## src/rtl/flac_subframe_sequencer_if.sv

```systemverilog
// flac_subframe_sequencer_if: frame request, RAM read port and fixed-decoder control bundle.
// The cycles signal exists only when SEQ_PERF_CNT_EN is defined.
interface flac_subframe_sequencer_if #(parameter int CH_W = 4);
  logic            start;
  logic [15:0]     frame_addr;
  logic [15:0]     block_size;
  logic [CH_W-1:0] channels;
  logic [15:0]     ram_addr;
  logic [15:0]     ram_data;
  logic            dec_rst;
  logic            dec_enable;
  logic [3:0]      dec_order;
  logic [15:0]     dec_start_addr;
  logic [15:0]     dec_read_addr;
  logic [15:0]     dec_samples_read;
  logic [CH_W-1:0] channel;
  logic            busy;
  logic            done;
  logic            error;
`ifdef SEQ_PERF_CNT_EN
  logic [31:0]     cycles;
`endif
  modport master (
    input  start, frame_addr, block_size, channels, ram_data, dec_read_addr, dec_samples_read,
    output ram_addr, dec_rst, dec_enable, dec_order, dec_start_addr, channel, busy, done, error
`ifdef SEQ_PERF_CNT_EN
    , output cycles
`endif
  );
  modport slave (
    output start, frame_addr, block_size, channels, ram_data, dec_read_addr, dec_samples_read,
    input  ram_addr, dec_rst, dec_enable, dec_order, dec_start_addr, channel, busy, done, error
`ifdef SEQ_PERF_CNT_EN
    , input cycles
`endif
  );
endinterface

```

## src/rtl/flac_subframe_sequencer.sv

```systemverilog
// flac_subframe_sequencer: walks a FLAC frame's fixed-predictor subframes and drives the decoder.
// Define SEQ_PERF_CNT_EN to add the busy-cycle counter output.
module flac_subframe_sequencer #(
  parameter int CH_W           = 4,
  parameter int TIMEOUT_CYCLES = 65535
) (
  input logic                       clk,
  input logic                       rst_n,
  flac_subframe_sequencer_if.master bus
);
  localparam int WD_W = $clog2(TIMEOUT_CYCLES + 1);
  typedef enum logic [2:0] {IDLE, FETCH, PARSE, LAUNCH, RUN, NEXT, DONE, ERR} state_t;
  state_t          state;
  logic [15:0]     hdr_addr;
  logic [15:0]     blk;
  logic [CH_W-1:0] chs;
  logic [WD_W-1:0] wd;
  logic [7:0]      hdr;
  logic            hdr_ok;
  logic            bad_cfg;
  logic            unused_ok;
  assign hdr       = bus.ram_data[15:8];
  // pad=0, wasted=0, type 001ooo with ooo<=4
  assign hdr_ok    = !hdr[7] && !hdr[0] && hdr[6:4] == 3'b001 && hdr[3:1] <= 3'd4;
  assign bad_cfg   = bus.channels == '0 || bus.block_size == '0;
  assign unused_ok = ^bus.ram_data[7:0];
  assign bus.ram_addr = state == RUN ? bus.dec_read_addr : hdr_addr;
  always_ff @(posedge clk or negedge rst_n)
    if (!rst_n) begin
      state              <= IDLE;
      hdr_addr           <= '0;
      blk                <= '0;
      chs                <= '0;
      wd                 <= '0;
      bus.dec_rst        <= 1'b1;
      bus.dec_enable     <= 1'b0;
      bus.dec_order      <= '0;
      bus.dec_start_addr <= '0;
      bus.channel        <= '0;
      bus.busy           <= 1'b0;
      bus.done           <= 1'b0;
      bus.error          <= 1'b0;
    end else begin
      bus.done <= 1'b0;
      case (state)
        IDLE, ERR: if (bus.start) begin
          hdr_addr       <= bus.frame_addr;
          blk            <= bus.block_size;
          chs            <= bus.channels;
          bus.channel    <= '0;
          bus.error      <= bad_cfg;
          bus.busy       <= !bad_cfg;
          bus.dec_rst    <= bad_cfg;
          bus.dec_enable <= 1'b0;
          state          <= bad_cfg ? ERR : FETCH;
        end
        FETCH: state <= PARSE;
        PARSE: begin
          state       <= hdr_ok ? LAUNCH : ERR;
          bus.dec_rst <= 1'b1;
          bus.busy    <= hdr_ok;
          bus.error   <= !hdr_ok;
          if (hdr_ok) begin
            bus.dec_order      <= {1'b0, hdr[3:1]};
            bus.dec_start_addr <= hdr_addr + 16'd1;
          end
        end
        LAUNCH: begin
          state          <= RUN;
          bus.dec_rst    <= 1'b0;
          bus.dec_enable <= 1'b1;
          wd             <= '0;
        end
        // completion is tested first so it wins over a coincident watchdog expiry
        RUN: if (bus.dec_samples_read == blk) begin
          state          <= NEXT;
          bus.dec_enable <= 1'b0;
        end else if (wd == WD_W'(TIMEOUT_CYCLES - 1)) begin
          state          <= ERR;
          bus.dec_enable <= 1'b0;
          bus.dec_rst    <= 1'b1;
          bus.busy       <= 1'b0;
          bus.error      <= 1'b1;
        end else begin
          wd <= wd + 1'b1;
        end
        NEXT: begin
          hdr_addr <= bus.dec_read_addr + 16'd1;
          if (bus.channel + 1'b1 == chs) begin
            state    <= DONE;
            bus.done <= 1'b1;
          end else begin
            bus.channel <= bus.channel + 1'b1;
            state       <= FETCH;
          end
        end
        DONE: begin
          state    <= IDLE;
          bus.busy <= 1'b0;
        end
        default: state <= IDLE;
      endcase
    end
`ifdef SEQ_PERF_CNT_EN
  always_ff @(posedge clk or negedge rst_n)
    if (!rst_n) bus.cycles <= '0;
    else if (bus.start && (state == IDLE || state == ERR)) bus.cycles <= '0;
    else if (bus.busy) bus.cycles <= bus.cycles + 32'd1;
`endif
endmodule

```

## src/flat_wrapper.sv

```systemverilog
// flat-port wrapper written by rule: the top's interface ports become plain ports
module flac_subframe_sequencer_flat 
#(
  parameter int CH_W           = 4,
  parameter int TIMEOUT_CYCLES = 65535
)
  (clk, rst_n, bus_start, bus_frame_addr, bus_block_size, bus_channels, bus_ram_data, bus_dec_read_addr, bus_dec_samples_read, bus_ram_addr, bus_dec_rst, bus_dec_enable, bus_dec_order, bus_dec_start_addr, bus_channel, bus_busy, bus_done, bus_error);
  flac_subframe_sequencer_if #(.CH_W(CH_W)) bus_i ();
  input logic clk;
  input logic rst_n;
  input wire logic [$bits(bus_i.start)-1:0] bus_start;
  input wire logic [$bits(bus_i.frame_addr)-1:0] bus_frame_addr;
  input wire logic [$bits(bus_i.block_size)-1:0] bus_block_size;
  input wire logic [$bits(bus_i.channels)-1:0] bus_channels;
  input wire logic [$bits(bus_i.ram_data)-1:0] bus_ram_data;
  input wire logic [$bits(bus_i.dec_read_addr)-1:0] bus_dec_read_addr;
  input wire logic [$bits(bus_i.dec_samples_read)-1:0] bus_dec_samples_read;
  output wire logic [$bits(bus_i.ram_addr)-1:0] bus_ram_addr;
  output wire logic [$bits(bus_i.dec_rst)-1:0] bus_dec_rst;
  output wire logic [$bits(bus_i.dec_enable)-1:0] bus_dec_enable;
  output wire logic [$bits(bus_i.dec_order)-1:0] bus_dec_order;
  output wire logic [$bits(bus_i.dec_start_addr)-1:0] bus_dec_start_addr;
  output wire logic [$bits(bus_i.channel)-1:0] bus_channel;
  output wire logic [$bits(bus_i.busy)-1:0] bus_busy;
  output wire logic [$bits(bus_i.done)-1:0] bus_done;
  output wire logic [$bits(bus_i.error)-1:0] bus_error;
  assign bus_i.start = bus_start;
  assign bus_i.frame_addr = bus_frame_addr;
  assign bus_i.block_size = bus_block_size;
  assign bus_i.channels = bus_channels;
  assign bus_i.ram_data = bus_ram_data;
  assign bus_i.dec_read_addr = bus_dec_read_addr;
  assign bus_i.dec_samples_read = bus_dec_samples_read;
  assign bus_ram_addr = bus_i.ram_addr;
  assign bus_dec_rst = bus_i.dec_rst;
  assign bus_dec_enable = bus_i.dec_enable;
  assign bus_dec_order = bus_i.dec_order;
  assign bus_dec_start_addr = bus_i.dec_start_addr;
  assign bus_channel = bus_i.channel;
  assign bus_busy = bus_i.busy;
  assign bus_done = bus_i.done;
  assign bus_error = bus_i.error;
  flac_subframe_sequencer #(.CH_W(CH_W), .TIMEOUT_CYCLES(TIMEOUT_CYCLES)) u_core (.clk(clk), .rst_n(rst_n), .bus(bus_i));
endmodule
```

## config.mk

```make
export PLATFORM = ihp-sg13g2
export DESIGN_NAME = flac_subframe_sequencer_flat
export DESIGN_NICKNAME = d
export VERILOG_FILES = /design/src/rtl/flac_subframe_sequencer_if.sv /design/src/rtl/flac_subframe_sequencer.sv /design/src/flat_wrapper.sv
export SDC_FILE = /design/constraint.sdc
export NUM_CORES = 1
export LEC_CHECK = 0
export BUFFER_PORTS_ARGS = -buffer_cell sg13g2_buf_2
export CAP_MARGIN = 20
export CORE_UTILIZATION = 46
export DETAILED_ROUTE_END_ITERATION = 8
export GPL_TIMING_DRIVEN = 0
export PLACE_DENSITY = 0.77
export SLEW_MARGIN = 20
export SYNTH_ARGS = -nofsm -noshare
export SYNTH_HDL_FRONTEND = slang
export SYNTH_SLANG_ARGS = --single-unit
```

## constraint.sdc

```tcl
create_clock -name clk -period 3.5 [get_ports clk]
set_input_delay 0.175 -clock clk [delete_from_list [all_inputs] [get_ports clk]]
set_output_delay 0.175 -clock clk [all_outputs]
set_load 0.1 [all_outputs]
```

==> Implementation_results.wiki, run 1 <==
{| class="wikitable"
! Metric !! Value
|-
| Status || finished, violations left
|-
| Violations in the final reports || fanout limit
|-
| Leakage power total || ~530 nW
|-
| Area added between synthesis and finish || 21.1%
|-
| WP data arrival || 2.16 ns
|-
| Max Root-Sink Buffers || 2
|-
| Global-route wire length before repair || 29,200 um
|-
| Yosys warning total || 1
|-
| HPWL reported at the end of detailed placement || roughly 15,000 um
|-
| Post-route insts no fill || 700
|-
| Cell occurring most often along the worst timing path || buf_1
|-
| Post-layout net count || 776
|-
| Setup violations, final || 0
|-
| CORE AREA || around 18,000 sq um
|-
| Average size of a mapped cell || about 17 sq um
|-
| Die Span X || 172 um
|-
| Overall power || between 4 and 5 mW
|-
| Top cells by area, synth || dfrbpq_1 47%, mux2_1 7.3%, xor2_1 6.2%, o21ai_1 4.4%, nor2_1 4.4%
|-
| Hold slack || 0.0268 ns
|-
| Least setup slack across all paths after layout || 1.16 ns
|-
| Kind of cell adding the most delay to the critical path || buffers and inverters
|-
| Cell Count Post-Placement || 669
|-
| Antenna violations before repair || 0
|-
| Placement-stage worst setup slack || about 1.5 ns
|-
| Largest net degree at the start of global routing || 17
|-
| Buffers on Ports || 121
|-
| Transition time at the pin with the least slew margin || 0.354 ns
|-
| Initial Util || 0.479
|-
| Clock tree from TritonCTS || built
|-
| WL final || approximately 19,000 um
|-
| Cell count after synthesis || 513
|-
| Detailed-routing iteration count for the pre-antenna-repair pass || 5
|-
| Final design utilization || 0.580
|-
| Post-CTS setup buffer count || 0
|-
| Number of sinks driven by the clock tree || slightly above 80
|-
| # Taps || 0
|-
| Post-layout min period || 2.34 ns
|-
| Worst stage delay on the critical path || 0.25 ns
|-
| Die footprint || 29,700 sq um
|-
| Combined area of all synthesized cells || 8670 sq um
|-
| Portion of the post-synthesis area used by sequential elements || 0.469
|-
| Share of post-route cells with drive strength above 1 || 0.240
|-
| Number of top-level design ports || 132
|-
| CP max stage cell || buf_2
|-
| Cell area after placement || roughly 10,000 sq um
|-
| Peak VDD IR || 0.00469 V
|-
| Max transition margin || 0.859
|-
| Clock-pin slew reported for the worst setup and hold paths after clock tree synthesis || 0.04 ns
|-
| Routed wirelength normalized by instance count || roughly 27 um
|-
| Length in cells of the worst reg-to-reg path || 11
|-
| Power density over the cells || 438 nW/um^2
|-
| Net count after synthesis || 600
|-
| Pins over their fanout limit || 1
|-
| Seq cells post-synth || 83
|-
| Clock H-tree levels || 4
|-
| Total number of vias || 4,311
|-
| Worst clock skew on the final layout || 0.00472 ns
|-
| CP Depth || 11
|-
| Number of max-slew violations in the final report || 0
|-
| Worst hold path cell count || 3
|-
| Final TNS setup || 0 ns
|-
| Number of rows created at floorplan || 35
|-
| Crit path kind || flip-flop to output port
|-
| # hold bufs at CTS || 0
|-
| Overflow left after global routing || 0
|-
| Critical Path Sink Type || output port
|-
| Critical Path Start Type || flip-flop
|-
| Type of the most critical hold path || input pin to flip-flop
|-
| Final Cycle Share || 0.667
|-
| Share of the synthesized area in the top cell type || 0.469
|-
| Total routing resource utilization after global routing || 0.0867
|-
| Most used standard cell by instance count after synthesis || dfrbpq_1
|-
| Post-route ant nets || 0
|-
| Post-detailed-route DRC marker count || 0
|-
| Detail-routed via count per cell || 6.16
|-
| Achievable Freq || 428 MHz
|-
| Final non-filler cell area || roughly 10,000 sq um
|-
| Iteration-0 DRC Markers || 255
|-
| Final count of hold timing violations || 0
|-
| Placer congestion estimate || 0.568
|-
| Buf+Inv Stages, Crit Path || 7
|-
| Number of gates resized after cts || 0
|-
| Cell type contributing the most total cell area after synthesis || dfrbpq_1
|-
| Antenna diode instance count || 0
|-
| Series of cell instances along the critical path || buf_4, buf_1, nand2b_2, nor2_1, buf_2, buf_1, buf_1, buf_1, nand2_1, o21ai_1, buf_2
|-
| Maximum Capacitance Violations || 0
|-
| Unrepaired setup endpoints after global routing || no
|-
| Vert. Die Dim || 172 um
|-
| Commonest register cell after synthesis || dfrbpq_1
|-
| Number of global-route vias before repair || roughly 4.4k
|-
| Library cells used by synthesis || 36
|-
| CTS root buffer || buf_4
|-
| Total clock buffers created by CTS || 17
|-
| Required time worst endpoint || 3.32 ns
|-
| Most frequent cells after synthesis || 83 x dfrbpq_1, 52 x nor2_1, 42 x o21ai_1
|-
| Biggest fanout along the worst timing path || 8
|-
| Clock latency at the later pin of the worst-skew pair || 0.33 ns
|}
kinds of logic after synthesis:
logic type | after synthesis | synth area share
buf+inv | 60 | 0.0584
flops | 83 | 0.469
other cells | 1 | 0.000838
compound gates | 97 | 0.113
mux | 35 | 0.0733
xor+xnor | 55 | 0.0921
simple gates | 182 | 0.193
cell type report:
type                       instances  area [sq um]
fill                             990          7600
multi-input combinational        369          4090
sequential                        83          4070
timing repair buffer             157          1370
clock buffer                      17           392
buffer                            34           365
inverter                          26           142
clock inverter                    13          70.8
tie                                1          7.26
path summary, 6_finish.rpt:
kind	startpoint	slack [ns]	end
max reg2reg	u_core.state[1]$_DFFE_PN0P_	1.81	u_core.hdr_addr[13]$_DFFE_PN0P_
min reg2reg	u_core.bus.busy$_DFFE_PN0P_	0.31	u_core.bus.busy$_DFFE_PN0P_
max	u_core.state[2]$_DFFE_PN0P_	1.16	bus_ram_addr[3]
max in group asynchronous	rst_n	2.78	u_core.bus.dec_start_addr[0]$_DFFE_PN0P_
min in group asynchronous	rst_n	0.34	u_core.hdr_addr[15]$_DFFE_PN0P_
min	bus_frame_addr[5]	0.03	u_core.hdr_addr[5]$_DFFE_PN0P_
layer usage:
layer | track usage | vias to the layer above | wire, um
Metal1 | - | 2206 | -
Metal2 | 0.225 | 1998 | 10300
Metal3 | 0.131 | 107 | 8140
Metal4 | 0.00107 | 0 | 612
Metal5 | 0 | - | 0
state kept, by name, indices dropped and copies added (netlist names):
name / flops
u_core.blk: 16
u_core.bus.dec_start_addr: 16
u_core.hdr_addr: 16
u_core.wd: 16
u_core.bus.channel: 4
u_core.chs: 4
u_core.bus.dec_order: 3
u_core.state: 3
u_core.bus.busy: 1
u_core.bus.dec_enable: 1
u_core.bus.dec_rst: 1
u_core.bus.done: 1
u_core.bus.error: 1
where the power goes:
group          internal, mW  total, mW  switching [mW]
Combinational         0.657       2.07            1.41
Clock                 0.356      0.620           0.264
Sequential             1.76       1.91           0.150
tightest hold or removal path, stage by stage:
cell and delay [ns]:
buf_2 0.06, inv_1 0.03, a221oi_1 0.06
cell usage in the layout, fill, tap and decap left out, types with 5 or more instances in the layout:
cell type	count
a21o_1	7
a21oi_1	29
a221oi_1	10
a22oi_1	8
and2_1	5
and3_1	5
and4_1	5
buf_1	48
buf_2	134
buf_4	5
buf_8	20
dfrbpq_1	83
inv_1	39
mux2_1	35
nand2_1	31
nand2b_1	5
nand3_1	17
nand3b_1	6
nand4_1	16
nor2_1	52
nor2b_1	6
nor3_1	8
nor4_1	12
o21ai_1	42
xnor2_1	18
xor2_1	37
Note: power is estimated with default switching activity, not from simulation.
==> inputs of run 2 (changes only) <==
clock period = 2.4 ns   (was 3.5 ns; I/O delays follow)
==> run 2 against run 1 <==
Effect of this change: the run still ends with fanout limit unresolved; combinational power increased by 49%; clock skew decreased by 0.00059 ns; via count increased by 3.9%; critical endpoint is now bus_ram_addr[9]; sequential power increased by 46%; critical path depth unchanged; setup slack got worse by 0.96 ns; final cell count increased by 4.9%; sequential share of layout area decreased by 2.0 points; global-route usage increased by 0.40 points.
==> Implementation_results.wiki, run 2 (synthesized netlist as in run 1, its figures left out) <==
{| class="wikitable"
! Metric !! Value
|-
| Iteration-0 DRC Markers || 296
|-
| Placer congestion estimate || 0.568
|-
| Overflow left after global routing || 0
|-
| Register area || 4070 sq um
|-
| Antenna diode instance count || 0
|-
| Length of routed Metal4 wiring || 742 um
|-
| Hold Path Sink || u_core.hdr_addr[10]$_DFFE_PN0P_
|-
| Worst clock skew on the final layout || 0.00413 ns
|-
| Critical Path Start Type || flip-flop
|-
| CTS root buffer || buf_4
|-
| Max transition margin || 0.856
|-
| Clock H-tree levels || 4
|-
| Max Root-Sink Buffers || 2
|-
| # Taps || 0
|-
| Number of rows created at floorplan || 35
|-
| Share of post-route cells with drive strength above 1 || 0.230
|-
| Vert. Die Dim || 172 um
|-
| Initial Util || 0.479
|-
| Fill cells || a little over 900
|-
| Worst hold path cell count || 3
|-
| Detailed-routing iteration count for the pre-antenna-repair pass || 4
|-
| Worst R2R End || u_core.hdr_addr[13]$_DFFE_PN0P_
|-
| Portion of total power attributed to the clock network || 0.133
|-
| Unrepaired setup endpoints after global routing || no
|-
| Violations in the final reports || fanout limit
|-
| Least setup slack across all paths after layout || 0.203 ns
|-
| Power share of the sequential group || 0.412
|-
| Power density over the cells || ~600 nW/um^2
|-
| HPWL reported at the end of detailed placement || approximately 15,000 um
|-
| Status || finished, violations left
|-
| Clock-pin slew reported for the worst setup and hold paths after clock tree synthesis || 0.04 ns
|-
| Overall power || 6.76 mW
|-
| Total routing resource utilization after global routing || 0.0907
|-
| Number of global-route vias before repair || 4,543
|-
| Part of the power in combinational logic || 0.455
|-
| Type of the most critical hold path || input pin to flip-flop
|-
| Critical R2R Launch || u_core.state[1]$_DFFE_PN0P_
|-
| Post-layout net count || slightly above 800
|-
| WP data arrival || 2.08 ns
|-
| Buffers on Ports || around 120
|-
| Achievable Freq || 455 MHz
|-
| Transition time at the pin with the least slew margin || 0.361 ns
|-
| Most frequent standard cell in the layout excluding fill and tap cells || buf_2
|-
| Number of sinks driven by the clock tree || between 80 and 90
|-
| Detail-routed via count per cell || 6.10
|-
| Net Sw Power || ~2.7 mW
|-
| Area added between synthesis and finish || 27.7%
|-
| Switching Share || 0.396
|-
| Total clock buffers created by CTS || 17
|-
| Startpoint of the lowest-slack hold path || bus_frame_addr[10]
|-
| Commonest cells after routing, fill and taps aside || 133 x buf_2, 83 x dfrbpq_1, 52 x nor2_1
|-
| Antenna violations before repair || 0
|-
| Biggest fanout along the worst timing path || 8
|-
| Metal3 WL || between 8000 and 9000 um
|-
| Peak VDD IR || 0.00516 V
|-
| Required time worst endpoint || between 2 and 2.5 ns
|-
| Crit path kind || flip-flop to output port
|-
| Setup violations, final || 0
|-
| Clock latency at the later pin of the worst-skew pair || 0.33 ns
|-
| Cell Count Post-Placement || 669
|-
| Number of max-slew violations in the final report || 0
|-
| Placement-stage worst setup slack || 0.468 ns
|-
| WL final || 20,000 um
|-
| Leakage power total || 516 nW
|-
| Total area of multi-input combinational cells || 4090 sq um
|-
| CORE AREA || between 15,000 and 20,000 sq um
|-
| Final TNS setup || 0 ns
|-
| Largest net degree at the start of global routing || 17
|-
| Post-layout min period || between 2 and 2.5 ns
|-
| Final Cycle Share || 0.915
|-
| Setup slack of the worst register-to-register path || 0.72 ns
|-
| Total number of vias || 4,477
|-
| Critical Path Sink Type || output port
|-
| Die footprint || 29,700 sq um
|-
| Post-route insts no fill || 734
|-
| Internal power component || roughly 4.1 mW
|-
| Maximum Capacitance Violations || 0
|-
| Length in cells of the worst reg-to-reg path || 11
|-
| Die Span X || between 150 and 200 um
|-
| Wire length on Metal2 || roughly 11,000 um
|-
| Post-detailed-route DRC marker count || 0
|-
| Number of top-level design ports || 132
|-
| Max Used Layer || Metal5
|-
| Post-route ant nets || 0
|-
| Routed wirelength normalized by instance count || 27.2 um
|-
| Final design utilization || 0.611
|-
| Pins over their fanout limit || 1
|-
| Final count of hold timing violations || 0
|-
| Global-route wire length before repair || 30,600 um
|-
| Clock tree from TritonCTS || built
|}
## run 2: cell count changes in the layout (fill, tap and decap cells not counted)
cell	change
dlygate4sd3_1	+34
buf_4	+2
buf_1	-1
buf_2	-1
## run 2: layout make-up
| type | count | area share |
|---|---|---|
| Multi-Input combinational cell | 369 | 0.369 |
| Tie cell | 1 | 0.000656 |
| Buffer | 34 | 0.0330 |
| Inverter | 26 | 0.0128 |
| Timing Repair Buffer | 191 | 0.175 |
| Sequential cell | 83 | 0.367 |
| Clock buffer | 17 | 0.0354 |
| Clock inverter | 13 | 0.00640 |
## run 2: worst max path at each step
stage / start / end / slack [ns] / cells after the start
floorplan: u_core.state[0]$_DFFE_PN0P_ / bus_ram_addr[0] / 0.84 / 6
global placement: u_core.state[2]$_DFFE_PN0P_ / bus_ram_addr[0] / 0.93 / 8
detailed placement: u_core.state[2]$_DFFE_PN0P_ / bus_ram_addr[0] / 0.47 / 11
CTS: u_core.state[2]$_DFFE_PN0P_ / bus_ram_addr[0] / 0.09 / 11
global route: u_core.state[2]$_DFFE_PN0P_ / bus_ram_addr[11] / 0.03 / 11
finish: u_core.state[2]$_DFFE_PN0P_ / bus_ram_addr[9] / 0.20 / 11
## run 2: critical path, stage by stage (launching register included)
cell,delay (ns)
dfrbpq_1,0.21
buf_4,0.11
buf_1,0.16
nand2b_2,0.14
nor2_1,0.11
buf_2,0.12
buf_2,0.16
buf_1,0.13
buf_1,0.19
nand2_1,0.09
o21ai_1,0.06
buf_2,0.26
## run 2: metrics by stage
stage | instance area, sq um | hold slack, ns
floorplan | 8670 | 0.217
finish | 11100 | 0.0203
CTS | 11000 | 0.00384
global placement | 9760 | 0.292
detailed placement | 10000 | 0.294
global route | 11100 | 0.00241
## run 2: timing repair
item	CTS	global route
hold buffers	34	1
resized for setup	0	3
hold endpoints to repair	34	1
setup endpoints to repair	0	8
setup buffers	0	0
## run 2: power groups by stage
stage / Sequential [mW] / Combinational (mW) / Clock, mW
2_1_floorplan: 3.17 / 1.91 / 0
3_3_place_gp: 2.79 / 2.89 / 0
3_5_place_dp: 2.80 / 3.01 / 0
4_1_cts: 2.79 / 3.05 / 0.921
5_1_grt: 2.83 / 3.28 / 0.984
6_report: 2.79 / 3.08 / 0.901
## run 2: layer usage
layer / vias up / track usage
Metal5: - / 0
Metal4: 7 / 0.00107
Metal3: 123 / 0.134
Metal2: 2073 / 0.239
Metal1: 2274 / -
==> inputs of run 3 (changes only) <==
CORE_ASPECT_RATIO = 0.75   (was unset)
==> run 3 against run 2 <==
Effect of this change: final area fell by 1.1%; sequential power barely moved; count of clock-buffer cells in the layout did not move; sequential share of layout area rose by 0.43 points; clock skew rose by 0.0093 ns; clock power rose by 64%; global-route usage fell by 0.15 points; wire length fell by 1.5%; first-iteration DRC count fell by 21%; non-clock buffer count fell by 29; the flow still finishes with violations (fanout limit).
==> Implementation_results.wiki, run 3 (synthesized netlist as in run 1, its figures left out) <==
{| class="wikitable"
! Metric !! Value
|-
| Status || finished, violations left
|-
| Violations in the final reports || fanout limit
|-
| Total routing resource utilization after global routing || 0.0892
|-
| Largest net degree at the start of global routing || 17
|-
| Final non-filler cell area || ~11,000 sq um
|-
| Post-layout min period || 2.19 ns
|-
| Most frequent standard cell in the layout excluding fill and tap cells || buf_2
|-
| Clock-pin slew reported for the worst setup and hold paths after clock tree synthesis || roughly 0.030 ns
|-
| Global-route wire length before repair || between 30,000 and 40,000 um
|-
| WP data arrival || 2.07 ns
|-
| Vert. Die Dim || 154 um
|-
| Max Root-Sink Buffers || 2
|-
| Unrepaired setup endpoints after global routing || no
|-
| Global Route Metal2 Usage || 0.218
|-
| Total number of vias || 4,385
|-
| Clock H-tree levels || 4
|-
| Hold slack || 0.0269 ns
|-
| Routed wirelength normalized by instance count || 27.9 um
|-
| Critical Path Start Type || flip-flop
|-
| Transition time at the pin with the least slew margin || 0.393 ns
|-
| Crit path kind || flip-flop to output port
|-
| Buffers on Ports || 121
|-
| Type of the most critical hold path || input pin to flip-flop
|-
| Overall power || 7.30 mW
|-
| Post-detailed-route DRC marker count || 0
|-
| # Taps || 0
|-
| Commonest cells after routing, fill and taps aside || 135 x buf_2, 83 x dfrbpq_1, 52 x nor2_1
|-
| Number of global-route vias before repair || 4,511
|-
| Peak VDD IR || 0.00679 V
|-
| Required time worst endpoint || 2.28 ns
|-
| Global-route track usage on Metal4 || 0
|-
| Final Cycle Share || 0.912
|-
| Achievable Freq || 457 MHz
|-
| Setup violations, final || 0
|-
| Placer congestion estimate || 0.566
|-
| Total clock buffers created by CTS || 17
|-
| Number of max-slew violations in the final report || 0
|-
| HPWL reported at the end of detailed placement || 15,500 um
|-
| Clock tree from TritonCTS || built
|-
| Antenna violations before repair || 0
|-
| Iteration-0 DRC Markers || 234
|-
| Post-layout net count || 781
|-
| Overflow left after global routing || 0
|-
| Biggest fanout along the worst timing path || 8
|-
| Cell area after placement || 10,000 sq um
|-
| Worst clock skew on the final layout || 0.0134 ns
|-
| Post-route ant nets || 0
|-
| Least setup slack across all paths after layout || ~0.21 ns
|-
| Share of post-route cells with drive strength above 1 || 0.240
|-
| CORE AREA || about 19,000 sq um
|-
| Detail-routed via count per cell || between 6 and 7
|-
| WL final || 19,700 um
|-
| Die footprint || 29,800 sq um
|-
| Leakage power total || 552 nW
|-
| Placement-stage worst setup slack || 0.483 ns
|-
| Number of sinks driven by the clock tree || 83
|-
| Detailed-routing iteration count for the pre-antenna-repair pass || 4
|-
| Number of top-level design ports || roughly 130
|-
| Initial Util || 0.468
|-
| Power density over the cells || 667 nW/um^2
|-
| Metal3 Resource Use GR || 0.146
|-
| Die Span X || 193 um
|-
| Number of rows created at floorplan || 31
|-
| Maximum Capacitance Violations || 0
|-
| Final count of hold timing violations || 0
|-
| Antenna diode instance count || 0
|-
| CTS root buffer || buf_8
|-
| Final TNS setup || 0 ns
|-
| Clock latency at the later pin of the worst-skew pair || 0.30 ns
|-
| Pins over their fanout limit || 1
|-
| Max transition margin || 0.843
|-
| Critical Path Sink Type || output port
|-
| Fill cells || 959
|-
| Area added between synthesis and finish || 26.2%
|-
| Most utilized layer in the global route result || Metal2
|}
-- run 3: cell types whose count changed in the layout (fill, tap and decap cells not counted), sizes merged --
| cell | delta |
|---|---|
| dlygate4sd3 | -29 |
-- run 3: final timing paths --
kind	from	to	slack (ns)	cells after the start
hold / removal	bus_block_size[2]	u_core.blk[2]$_DFFE_PN0P_	0.03	2
setup reg to reg	u_core.state[1]$_DFFE_PN0P_	u_core.hdr_addr[12]$_DFFE_PN0P_	0.76	11
max in group asynchronous	rst_n	u_core.hdr_addr[2]$_DFFE_PN0P_	1.39	5
setup / recovery	u_core.state[2]$_DFFE_PN0P_	bus_ram_addr[2]	0.21	11
min in group asynchronous	rst_n	u_core.bus.dec_order[2]$_DFFE_PN0P_	0.32	3
hold reg to reg	u_core.bus.busy$_DFFE_PN0P_	u_core.bus.busy$_DFFE_PN0P_	0.30	2
-- run 3: worst max-delay path, stage by stage (launching register included) --
cell	delay, ns
dfrbpq_1	0.21
buf_4	0.11
buf_1	0.18
nand2b_2	0.15
nor2_1	0.10
buf_2	0.11
buf_2	0.16
buf_1	0.12
buf_1	0.18
nand2_1	0.11
o21ai_1	0.07
buf_2	0.25
-- run 3: cell type report --
cell class	instances	area (sq um)	area share
clock inverters	13	70.8	0.00647
flip-flops and latches	83	4070	0.372
plain buffers	34	365	0.0333
multi-input cells	369	4090	0.374
repair buffers	162	1450	0.133
inverters	26	142	0.0129
tie cells	1	7.26	0.000664
clock buffers	17	749	0.0685
-- run 3: through the flow --
stage               instances   util
floorplan                 513      -
global placement          634  0.528
detailed placement        669  0.541
CTS                       703  0.589
global route              705  0.591
finish                    705  0.591
-- run 3: timing repair --
item / in CTS / in global routing
hold buffers: 4 / 2
hold endpoints to repair: 4 / 2
gates resized for setup: 0 / 1
endpoints found under the setup margin: 0 / 2
setup buffers: 0 / 0
-- run 3: power breakdown --
group,switching [mW],internal [mW],total (mW)
sequential,0.219,2.57,2.79
clock,0.463,1.01,1.48
combinational,2.07,0.964,3.04
-- run 3: metal layers --
metal   wire length [um]  vias up
Metal2              9670     2025
Metal1                 -     2216
Metal4               834        0
Metal3              9190      144
Metal5                 0        -
